File: config.mk
export PLATFORM = ihp-sg13g2
export DESIGN_NAME = caesar_sequencer
export DESIGN_NICKNAME = d
export VERILOG_FILES = /design/src/rtl/caesar_sequencer.sv
export SDC_FILE = /design/constraint.sdc
export NUM_CORES = 1
export LEC_CHECK = 0
export BUFFER_PORTS_ARGS = -buffer_cell sg13g2_buf_4
export CAP_MARGIN = 30
export CORE_AREA = 17 17 92 95
export DETAILED_ROUTE_END_ITERATION = 12
export DIE_AREA = 0 0 109 112
export PLACE_DENSITY_LB_ADDON = 0.1
export SETUP_SLACK_MARGIN = 0.5
export SLEW_MARGIN = 10
export SYNTH_ARGS = -nofsm -noshare
export SYNTH_HDL_FRONTEND = slang
export SYNTH_SLANG_ARGS = --single-unit
File: constraint.sdc
create_clock -name CLOCK_50 -period 2.45 [get_ports CLOCK_50]
set_clock_uncertainty 0.15 [all_clocks]
set_input_delay 0.245 -clock CLOCK_50 [delete_from_list [all_inputs] [get_ports CLOCK_50]]
set_output_delay 0.245 -clock CLOCK_50 [all_outputs]
set_load 0.02 [all_outputs]
File: src/rtl/caesar_sequencer.sv
// Sequencer for the combinational Caesar datapath: owns the plaintext
// counter and committed key/mode, then captures and range-checks results.
module caesar_sequencer #(
    parameter int MOD    = 26,
    parameter int DATA_W = 6,
    parameter int KEY_W  = 5,
    parameter int PASS_W = 8
) (
    input  logic              CLOCK_50,
    input  logic              rst,
    input  logic              tick,
    input  logic              start,
    input  logic              step,
    input  logic [KEY_W-1:0]  key_in,
    input  logic              mode_in,
    input  logic [DATA_W-1:0] res_in,
    output logic [DATA_W-1:0] pt_out,
    output logic [DATA_W-1:0] key_out,
    output logic              mode_out,
    output logic [DATA_W-1:0] res_out,
    output logic              res_valid,
    output logic [PASS_W-1:0] pass_cnt,
    output logic              overrun,
    output logic              err
);

    localparam logic [DATA_W-1:0] LAST = DATA_W'(MOD - 1);

    typedef enum logic [2:0] {
        IDLE,
        APPLY,
        ISSUE,
        CAPTURE,
        WAIT
    } state_t;

    state_t state;
    state_t next_state;

    logic [DATA_W-1:0] key_ext;
    logic [DATA_W-1:0] key_c;
    logic              adv_ev;
    logic              adv;
    logic              apply_en;
    logic              cap_en;
    logic              ovr_set;
    logic              busy;

    // Captured result is staged one cycle before it reaches the outputs
    logic              cap_pend;
    logic              cap_bad;
    logic [DATA_W-1:0] cap_data;

    assign key_ext = DATA_W'(key_in);
    assign key_c   = (key_ext > LAST) ? LAST : key_ext;
    assign adv_ev  = (start & tick) | (~start & step);
    assign busy    = (state == APPLY) || (state == ISSUE) ||
                     (state == CAPTURE);
    assign ovr_set = start & tick & busy;

    always_ff @(posedge CLOCK_50 or negedge rst) begin
        if (!rst) begin
            state <= IDLE;
        end else begin
            state <= next_state;
        end
    end

    always_comb begin
        next_state = state;
        adv        = 1'b0;
        apply_en   = 1'b0;
        cap_en     = 1'b0;
        unique case (state)
            IDLE: begin
                if (start || step) begin
                    next_state = APPLY;
                end
            end
            APPLY: begin
                apply_en   = 1'b1;
                next_state = ISSUE;
            end
            ISSUE: begin
                next_state = CAPTURE;
            end
            CAPTURE: begin
                cap_en     = 1'b1;
                next_state = WAIT;
            end
            WAIT: begin
                if (adv_ev) begin
                    adv = 1'b1;
                    if (key_c != key_out || mode_in != mode_out) begin
                        next_state = APPLY;
                    end else begin
                        next_state = ISSUE;
                    end
                end
            end
            default: begin
                next_state = IDLE;
            end
        endcase
    end

    always_ff @(posedge CLOCK_50 or negedge rst) begin
        if (!rst) begin
            pt_out    <= '0;
            key_out   <= '0;
            mode_out  <= 1'b0;
            res_out   <= '0;
            res_valid <= 1'b0;
            pass_cnt  <= '0;
            overrun   <= 1'b0;
            err       <= 1'b0;
            cap_pend  <= 1'b0;
            cap_bad   <= 1'b0;
            cap_data  <= '0;
        end else begin
            cap_pend  <= cap_en;
            res_valid <= cap_pend;
            if (cap_en) begin
                cap_bad  <= (res_in > LAST);
                cap_data <= (res_in > LAST) ? '0 : res_in;
            end
            if (cap_pend) begin
                res_out <= cap_data;
                if (cap_bad) begin
                    err <= 1'b1;
                end
            end
            if (apply_en) begin
                key_out  <= key_c;
                mode_out <= mode_in;
            end
            if (adv) begin
                if (pt_out == LAST) begin
                    pt_out   <= '0;
                    pass_cnt <= pass_cnt + PASS_W'(1);
                end else begin
                    pt_out <= pt_out + DATA_W'(1);
                end
            end
            if (ovr_set) begin
                overrun <= 1'b1;
            end
        end
    end

endmodule

==> reports/qor.yml, run 1 <==
cts:
  cts-root-buf: "buf_4"
  cts.reportedPaths.clkPinSlew_ns: 0.04
  cts-resized-gates: 0
  numCtsBuffers: 9
  htree_levels: 3
  clock_path_buffers: 2
  cts_tree: "done"
  cts_setup_buffers: 0
  clk_latency_ns: 0.21
  postCtsHoldBufs: 0
  cts.sinks: 38
floorplanning:
  num_io_pins: 47
  n_tap_cell: 0
  die_y_um: 112
  start_util_pct: 53.5
  die_w_um: 109
  coreArea_um2: 5620
  dieArea_um2: 12200
  rows: 20
detailed_routing:
  drtIter0Drc: 62
  vias: 1166
  routed_wirelength_um: 5000
  ant_nets: 0
  post_drt_wl_per_cell_um: 24.5
  drc: 0
  drt-pass1-iter-count: 4
  vias_per_cell: 5.72
cells_and_area:
  final_util_pct: 67.8
  n_antenna_cell: 0
  layout-drive-gt1-share_pct: 27.9
  area_delta_synth_final_pct: 26.6
  layout_common_cells: "buf_4 (53), dfrbpq_1 (38), nand2_1 (13)"
  final_common_cell: "buf_4"
  final_net_count: 221
sta:
  worstMarginPinSlew_ns: 0.419
  period_share_pct: 55.5
  relSlewSlack_pct: 83.3
  maxSlewViolCount: 0
  hold_viol: 0
  rsz0062_at_grt: "no"
  fin_crit_ns: 1.36
  setup_violations: 0
  final.setup.tns_ns: 0
  fmax_ghz: 0.736
  drv_fanout: 0
worst_setup_path:
  cp_cell_sequence: "nor2_1, nand4_1, nor3_2, nand4_1, xnor2_1"
  critPathRequiredTime_ns: 2.39
  cp.arrival_ns: 1.30
  critPathMostFrequentCell: "nand4_1"
  rrSetupSlack_ns: 1.09
  critPathMaxFanout: 6
  crit_slowest_cell: "nor3_2"
  start_kind: "flop"
  r2r-end: "pass_cnt[7]$_DFFE_PN0P_"
  setup.worst_path.end_class: "flop"
  critPathKind: "reg -> reg"
  ff2ff_path_depth: 5
  cpPeakStageDelay_ns: 0.24
  r2r-start: "pt_out[1]$_DFFE_PN0P_"
place:
  dpl.hpwl_um: 3980
  gp_congestion: 0.501
  port_buffers: 44
global_route:
  overflow: 0
  grt.total_usage_pct: 6.18
  grt_pass1_wl_um: 8200
  grt_max_degree: 9
  grt_antenna_before_repair: 0
  grt_pass1_vias: 1256
min_path:
  min_path_type: "in -> reg"
  hold_start: "res_in[2]"
  whs_path_depth: 3
  worstHoldEndpoint: "cap_data[2]$_DFFE_PN0P_"
status:
  status: "finished clean"
pwr:
  leakage_uw: 0.140
  ir_drop_mv: 4.08
  power_density_nw_per_um2: 520
synthesis:
  ys_warn_count: 1
  synth_cell_types: 25
  synthCells: 146
  syn-cell-area_um2: 3010
  synth_area_per_cell_um2: 20.6
  synth-main-ff-cell: "dfrbpq_1"
  synth-seq-area-share_pct: 61.8
  ys_ff_latch: 38
run:
  maxCapViolCount: 0
==> final cells by class <==
| class | instances | area (µm²) |
|---|---|---|
| multi-input cells | 93 | 1060 |
| inverters | 10 | 54.4 |
| flip-flops and latches | 38 | 1860 |
| clock buffers | 9 | 131 |
| fillers | 270 | 1810 |
| tie cells | 2 | 14.5 |
| clock inverters | 2 | 10.9 |
| repair buffers | 50 | 682 |
==> worst max path at each step <==
stage                          start                       to
2_1_floorplan                  start  pass_cnt[7]$_DFFE_PN0P_
3_3_place_gp                   start  pass_cnt[7]$_DFFE_PN0P_
3_5_place_dp                   start  pass_cnt[7]$_DFFE_PN0P_
4_1_cts        pt_out[1]$_DFFE_PN0P_  pass_cnt[7]$_DFFE_PN0P_
5_1_grt        pt_out[1]$_DFFE_PN0P_  pass_cnt[7]$_DFFE_PN0P_
6_report       pt_out[1]$_DFFE_PN0P_  pass_cnt[7]$_DFFE_PN0P_
==> Yosys cell counts (2+ instances only) <==
cell type	count	area [µm²]
mux2_1	10	181
nand4_1	4	43.5
and4_1	2	29.0
nand3_1	5	45.4
a22oi_1	5	54.2
and2_1	5	45.4
o21ai_1	4	36.3
xnor2_1	8	116
a21oi_1	6	54.4
buf_1	4	29.0
nor2_1	5	36.3
or2_1	3	27.2
dfrbpq_1	38	1860
xor2_1	10	145
nor2b_1	2	18.1
a21o_1	2	25.4
nor3_1	4	36.3
nand2_1	13	94.3
inv_1	10	54.4
==> power breakdown <==
| group | switching, µW | internal (µW) |
|---|---|---|
| logic | 219 | 272 |
| registers | 111 | 1110 |
| clock network | 132 | 137 |
| total | 463 | 1520 |
==> kinds of logic after synthesis <==
| group | after synthesis | share of synthesized area [%] |
|---|---|---|
| simple gates | 47 | 14.2 |
| flops | 38 | 61.8 |
| compound gates | 17 | 5.66 |
| xor+xnor | 18 | 8.68 |
| buf+inv | 14 | 2.77 |
| mux | 11 | 6.69 |
| other cells | 1 | 0.241 |
==> per-layer routing <==
metal   GRT usage (%)  vias up  wire length (µm)
Metal1              -      635                 -
Metal2           17.3      514              2870
Metal3           8.76       17              2050
Metal4              0        0                82
Metal5              0        -                 0
==> metrics by stage <==
step           power [µW]  hold WS, ns  setup WS [ns]  instances  cell area (µm²)
2_1_floorplan        1500       0.0411           1.14        147             3020
3_3_place_gp         1720        0.123           1.02        193             3670
3_5_place_dp         1730        0.137          0.991        193             3670
4_1_cts              2000       0.0468           1.09        204             3810
5_1_grt              2080       0.0373          0.941        204             3810
6_report             1980       0.0533           1.09        204             3810
==> sequential cells by signal, indices dropped and copies added (netlist names) <==
register / flops
err: 1
cap_data: 5
res_out: 5
cap_pend: 1
cap_bad: 1
mode_out: 1
pass_cnt: 8
pt_out: 6
state: 3
res_valid: 1
overrun: 1
key_out: 5
==> critical path: cells and delay by family (launching register included) <==
family	cells	cell delay [ns]
XOR/XNOR	1	0.12
AND/OR/NAND/NOR	4	0.76
flip-flops	1	0.22
Note: power is estimated with default switching activity, not from simulation.
==> inputs of run 2 (changes only) <==
CORE_AREA = 17 17 95 98   (was 17 17 92 95)
DIE_AREA = 0 0 112 115   (was 0 0 109 112)
clock period = 1.3 ns   (was 2.45 ns; I/O delays follow)
==> run 2 against run 1 <==
Net effect:
- the run now ends with negative hold slack unresolved
- combinational power grew to 3.1 times the previous value
- sequential share of layout area decreased by 8.7 points
- sequential power rose by 93%
- cell count increased by 30%
- utilization up 14 points
- flip-flop and latch count unchanged
- design area up 25%
- global-route usage up 0.59 points
- wire length increased by 24%
- register-to-register slack lost 0.95 ns
- worst setup slack worse by 0.95 ns
- clock power increased by 110%
- critical path type unchanged
==> reports/qor.yml, run 2 (synthesis gave the netlist of run 1 again) <==
status:
  status: "complete, but fails checks"  # was finished clean
  violations: "negative hold slack"
sta:
  final.setup.tns_ns: 0  # unchanged
  hold_viol: 1  # was 0
  drv_fanout: 0  # unchanged
  setup_violations: 0  # unchanged
  maxSlewViolCount: 0  # unchanged
  setup_ws_ns: 0.141  # was 1.09 ns
  worstMarginPinSlew_ns: 0.229  # was 0.419 ns
  period_share_pct: 89.2  # was 55.5%
  relSlewSlack_pct: 90.9  # was 83.3%
  rsz0062_at_grt: "yes"  # was no
  whs_ns: -0.0422  # was 0.0533 ns
  fin_crit_ns: 1.16  # was 1.36 ns
  fmax_ghz: 0.863  # was 0.736 GHz
detailed_routing:
  ant_nets: 0  # unchanged
  post_drt_wl_per_cell_um: 23.5  # was 24.5 µm
  drc: 0  # unchanged
  drt-pass1-iter-count: 4  # unchanged
  vias: 1405  # was 1166
  routed_wirelength_um: 6220  # was 5000 µm
  vias_per_cell: 5.30  # was 5.72
  drtIter0Drc: 121  # was 62
min_path:
  whs_path_depth: 3  # unchanged
  hold_start: "key_in[0]"  # was res_in[2]
  min_path_type: "in -> reg"  # unchanged
  worstHoldEndpoint: "key_out[0]$_DFFE_PN0P_"  # was cap_data[2]$_DFFE_PN0P_
cells_and_area:
  layout-drive-gt1-share_pct: 45.3  # was 27.9%
  n_antenna_cell: 0  # unchanged
  final_common_cell: "buf_1"  # was buf_4
  largestRegisters: "pass_cnt (8), pt_out (6)"  # unchanged
  area_delta_synth_final_pct: 58.9  # was 26.6%
  instances_no_fill: 265  # was 204
  layout_common_cells: "buf_1 (42), buf_4 (36), dfrbpq_2 (31)"  # was buf_4 (53), dfrbpq_1 (38), nand2_1 (13)
  largest_register_ffs: 8  # unchanged
  final_net_count: 277  # was 221
  top_register: "pass_cnt"  # unchanged
floorplanning:
  die_y_um: 115  # was 112 µm
  start_util_pct: 51.6  # was 53.5%
  coreArea_um2: 5840  # was 5620 µm²
  num_io_pins: 47  # unchanged
  dieArea_um2: 12900  # was 12200 µm²
  n_tap_cell: 0  # unchanged
  rows: 20  # unchanged
  die_w_um: 112  # was 109 µm
pwr:
  leakage_uw: 0.121  # was 0.140 µW
  power_density_nw_per_um2: 927  # was 520 nW/µm²
  ir_drop_mv: 30.0  # was 4.08 mV
worst_setup_path:
  rrSetupSlack_ns: 0.14  # was 1.09 ns
  critPathRequiredTime_ns: 1.25  # was 2.39 ns
  r2r-start: "pt_out[5]$_DFFE_PN0P_"  # was pt_out[1]$_DFFE_PN0P_
  critPathMaxFanout: 5  # was 6
  ff2ff_path_depth: 6  # was 5
  critPathKind: "reg -> reg"  # unchanged
  r2r-end: "pass_cnt[3]$_DFFE_PN0P_"  # was pass_cnt[7]$_DFFE_PN0P_
  start_kind: "flop"  # unchanged
  cp.arrival_ns: 1.11  # was 1.30 ns
  setup.worst_path.end_class: "flop"  # unchanged
place:
  dpl.hpwl_um: 4020  # was 3980 µm
  port_buffers: 44  # unchanged
  dp.cells: 202  # was 193
  gp_congestion: 0.523  # was 0.501
  dp_slack_ns: 0.0132  # was 0.991 ns
global_route:
  grt_max_degree: 9  # unchanged
  overflow: 0  # unchanged
  grt_pass1_vias: 1460  # was 1256
  grt.total_usage_pct: 6.77  # was 6.18%
  grt_pass1_wl_um: 9350  # was 8200 µm
  grt_antenna_before_repair: 0  # unchanged
cts:
  cts.reportedPaths.clkPinSlew_ns: 0.04  # about the same
  cts_tree: "done"  # unchanged
  cts.sinks: 38  # unchanged
  clock_path_buffers: 2  # unchanged
  cts-root-buf: "buf_4"  # unchanged
  postCtsHoldBufs: 8  # was 0
  htree_levels: 3  # unchanged
  numCtsBuffers: 9  # unchanged
  clk_latency_ns: 0.22  # was 0.21 ns
run:
  maxCapViolCount: 0  # unchanged
[run 2: cell count changes in the layout (fill, tap and decap cells not counted), sizes merged]
cell         previous run  this run
dlygate4sd3             0         8
buf                    59       112
[run 2: repair_timing]
| action | in CTS | in global routing |
|---|---|---|
| pin swaps | 12 | 12 |
| resized for setup | 45 | 34 |
| setup endpoints to repair | 57 | 59 |
| endpoints found under the hold margin | 9 | 1 |
| cloned | 0 | 0 |
| setup buffers | 24 | 15 |
[run 2: per-layer routing]
| layer | routed length [µm] | GRT usage (%) | up-vias |
|---|---|---|---|
| Metal3 | 2480 | 9.62 | 29 |
| Metal5 | 0 | 0 | - |
| Metal1 | - | - | 760 |
| Metal4 | 134 | 0 | 0 |
| Metal2 | 3610 | 18.7 | 616 |
[run 2: area by class of cell]
| cell class | instances | area (µm²) |
|---|---|---|
| clock buffers | 14 | 167 |
| clock inverters | 2 | 10.9 |
| fillers | 197 | 1060 |
| inverters | 10 | 56.2 |
| multi-input cells | 93 | 1120 |
| flip-flops and latches | 38 | 1920 |
| tie cells | 2 | 14.5 |
| repair buffers | 106 | 1500 |
[run 2: power by group]
group / internal [µW] / switching (µW)
clock network: 301 / 273
registers: 2150 / 210
logic: 944 / 564
[run 2: how the worst max path moves through the flow]
stage,startpoint,to,slack [ns],cells past startpoint
after global placement,start,pass_cnt[3]$_DFFE_PN0P_,0.04,7
final,pt_out[5]$_DFFE_PN0P_,pass_cnt[3]$_DFFE_PN0P_,0.14,6
after global routing,pt_out[5]$_DFFE_PN0P_,pass_cnt[5]$_DFFE_PN0P_,0.08,5
after floorplan,state[1]$_DFFE_PN0P_,pass_cnt[7]$_DFFE_PN0P_,0.09,5
after detailed placement,start,pass_cnt[3]$_DFFE_PN0P_,0.01,7
after CTS,state[1]$_DFFE_PN0P_,pass_cnt[3]$_DFFE_PN0P_,0.17,6
[run 2: worst max-delay path, cell delays in order, from the launching register on]
cell and delay [ns]:
dfrbpq_2 0.20, nor2_2 0.07, nand4_1 0.16, nor3_2 0.20
buf_2 0.13, nand2_2 0.05, xnor2_1 0.09
[run 2: stage by stage]
| step | utilization (%) | total power, µW | area [µm²] |
|---|---|---|---|
| 3_5_place_dp | 64.5 | 3310 | 3770 |
| 2_1_floorplan | - | 2850 | 3050 |
| 3_3_place_gp | 64.5 | 3280 | 3770 |
| 6_report | 81.9 | 4440 | 4790 |
| 5_1_grt | 81.9 | 4650 | 4790 |
| 4_1_cts | 76.5 | 4210 | 4470 |
==> inputs of run 3 (changes only) <==
PLACE_DENSITY = 0.76   (was default)
PLACE_DENSITY_LB_ADDON = default   (was 0.1)
==> run 3 against run 2 <==
Net effect:
- utilization down 1.0 points
- the flow still finishes with violations (negative hold slack)
- combinational power about the same
- via count up 0.85%
- largest power group unchanged
- non-clock buffer count down 3
- global-route usage up 0.59 points
- maximum frequency up 0.69%
- wire length up 2.4%
- cell count down 1.1%
==> reports/qor.yml, run 3 (synthesis gave the netlist of run 1 again) <==
status:
  status: "complete, but fails checks"  # unchanged
  violations: "negative hold slack"  # unchanged
place:
  dpl.hpwl_um: 4290  # was 4020 µm
  dp.cells: 200  # was 202
  placed_area_um2: 3750  # was 3770 µm²
  dp_slack_ns: 0.0148  # was 0.0132 ns
  gp_congestion: 0.516  # was 0.523
  port_buffers: 44  # unchanged
cts:
  htree_levels: 3  # unchanged
  clk_latency_ns: 0.22  # about the same
  postCtsHoldBufs: 8  # unchanged
  cts.reportedPaths.clkPinSlew_ns: 0.04  # about the same
  cts-root-buf: "buf_4"  # unchanged
  clock_path_buffers: 2  # unchanged
  numCtsBuffers: 9  # unchanged
  cts.sinks: 38  # unchanged
  cts_tree: "done"  # unchanged
pwr:
  leakage_uw: 0.121  # about the same
  ir_drop_mv: 7.40  # was 30.0 mV
  power_density_nw_per_um2: 935  # was 927 nW/µm²
cells_and_area:
  n_antenna_cell: 0  # unchanged
  layout-drive-gt1-share_pct: 43.9  # was 45.3%
  final_net_count: 274  # was 277
  top_register: "pass_cnt"  # unchanged
  area_delta_synth_final_pct: 56.9  # was 58.9%
  layout_common_cells: "buf_1 (42), buf_4 (37), dfrbpq_2 (31)"  # was buf_1 (42), buf_4 (36), dfrbpq_2 (31)
  stdcell_area_um2: 4730  # was 4790 µm²
  fillerInstances: 208  # was 197
  final_common_cell: "buf_1"  # unchanged
  largestRegisters: "pass_cnt (8), pt_out (6)"  # unchanged
  multi_input_area_um2: 1120  # unchanged
  largest_register_ffs: 8  # unchanged
  seq_area_um2: 1920  # unchanged
  instances_no_fill: 262  # was 265
floorplanning:
  start_util_pct: 51.6  # unchanged
  num_io_pins: 47  # unchanged
  die_w_um: 112  # unchanged
  die_y_um: 115  # unchanged
  coreArea_um2: 5840  # unchanged
  n_tap_cell: 0  # unchanged
  rows: 20  # unchanged
  dieArea_um2: 12900  # unchanged
sta:
  period_share_pct: 88.5  # was 89.2%
  fmax_ghz: 0.869  # was 0.863 GHz
  fin_crit_ns: 1.15  # was 1.16 ns
  hold_viol: 1  # unchanged
  maxSlewViolCount: 0  # unchanged
  whs_ns: -0.0477  # was -0.0422 ns
  relSlewSlack_pct: 90.0  # was 90.9%
  setup_violations: 0  # unchanged
  drv_fanout: 0  # unchanged
  final.setup.tns_ns: 0  # unchanged
  setup_ws_ns: 0.149  # was 0.141 ns
  rsz0062_at_grt: "yes"  # unchanged
  worstMarginPinSlew_ns: 0.250  # was 0.229 ns
run:
  maxCapViolCount: 0  # unchanged
global_route:
  grt_pass1_vias: 1495  # was 1460
  grt_pass1_wl_um: 10100  # was 9350 µm
  overflow: 0  # unchanged
  grt_antenna_before_repair: 0  # unchanged
  grt.total_usage_pct: 7.35  # was 6.77%
  grt_max_degree: 9  # unchanged
worst_setup_path:
  rrSetupSlack_ns: 0.15  # was 0.14 ns
  critPathMaxFanout: 5  # unchanged
  critPathKind: "reg -> reg"  # unchanged
  start_kind: "flop"  # unchanged
  critPathRequiredTime_ns: 1.25  # about the same
  cp.arrival_ns: 1.10  # was 1.11 ns
  setup.worst_path.end_class: "flop"  # unchanged
detailed_routing:
  vias: 1417  # was 1405
  routed_wirelength_um: 6370  # was 6220 µm
  dr_wl_metal3_um: 2350  # was 2480 µm
  drt-pass1-iter-count: 4  # unchanged
  drc: 0  # unchanged
  vias_per_cell: 5.41  # was 5.30
  metal4_length_um: 189  # was 134 µm
  wl_metal2_um: 3820  # was 3610 µm
  drtIter0Drc: 94  # was 121
  ant_nets: 0  # unchanged
  post_drt_wl_per_cell_um: 24.3  # was 23.5 µm
min_path:
  min_path_type: "in -> reg"  # unchanged
run 3: cell types whose count changed in the layout (fill, tap and decap cells not counted), sizes merged:
cell	delta
buf	-3
run 3: path summary, 6_finish.rpt:
check / start / end / depth (start not counted)
worst max register to register: pt_out[2]$_DFFE_PN0P_ / pass_cnt[3]$_DFFE_PN0P_ / 6
max in group asynchronous: rst / pt_out[1]$_DFFE_PN0P_ / 2
worst min register to register: pass_cnt[1]$_DFFE_PN0P_ / pass_cnt[1]$_DFFE_PN0P_ / 1
worst min-delay path: key_in[0] / key_out[0]$_DFFE_PN0P_ / 3
worst max-delay path: pt_out[2]$_DFFE_PN0P_ / pass_cnt[3]$_DFFE_PN0P_ / 6
min in group asynchronous: rst / key_out[0]$_DFFE_PN0P_ / 2
run 3: stage by stage:
| stage | total power [µW] | util [%] |
|---|---|---|
| floorplan | 2850 | - |
| global placement | 3270 | 64.2 |
| detailed placement | 3320 | 64.2 |
| CTS | 4290 | 77.5 |
| global route | 4620 | 80.9 |
| finish | 4420 | 80.9 |
run 3: area by class of cell:
class	instances	area share [%]
inverters	10	1.15
repair buffers	103	30.5
tie cells	2	0.307
clock inverters	2	0.230
flip-flops and latches	38	40.6
clock buffers	14	3.53
multi-input cells	93	23.7
run 3: power by group:
part	internal (µW)	total, µW	switching, µW
clock network	301	577	276
logic	916	1480	563
registers	2150	2360	218
total	3360	4420	1060
run 3: metal layers:
| layer | up-vias | part of all wire [%] | GRT usage (%) |
|---|---|---|---|
| Metal2 | 626 | 60 | 21.6 |
| Metal5 | - | 0 | 0 |
| Metal4 | 0 | 3.0 | 0 |
| Metal1 | 749 | - | - |
| Metal3 | 42 | 37 | 9.56 |
run 3: worst max-delay path: stages, from the launching register on:
cell and delay [ns]:
dfrbpq_2 0.21, inv_1 0.06, nand4_1 0.17, nor3_2 0.13, buf_1 0.13, nand2_1 0.08, xnor2_1 0.10
run 3: timing repair:
| item | CTS | global route |
|---|---|---|
| hold endpoints to repair | 9 | 1 |
| pin swaps | 14 | 15 |
| setup buffers | 28 | 10 |
| gates resized for setup | 49 | 25 |
| endpoints found under the setup margin | 57 | 60 |
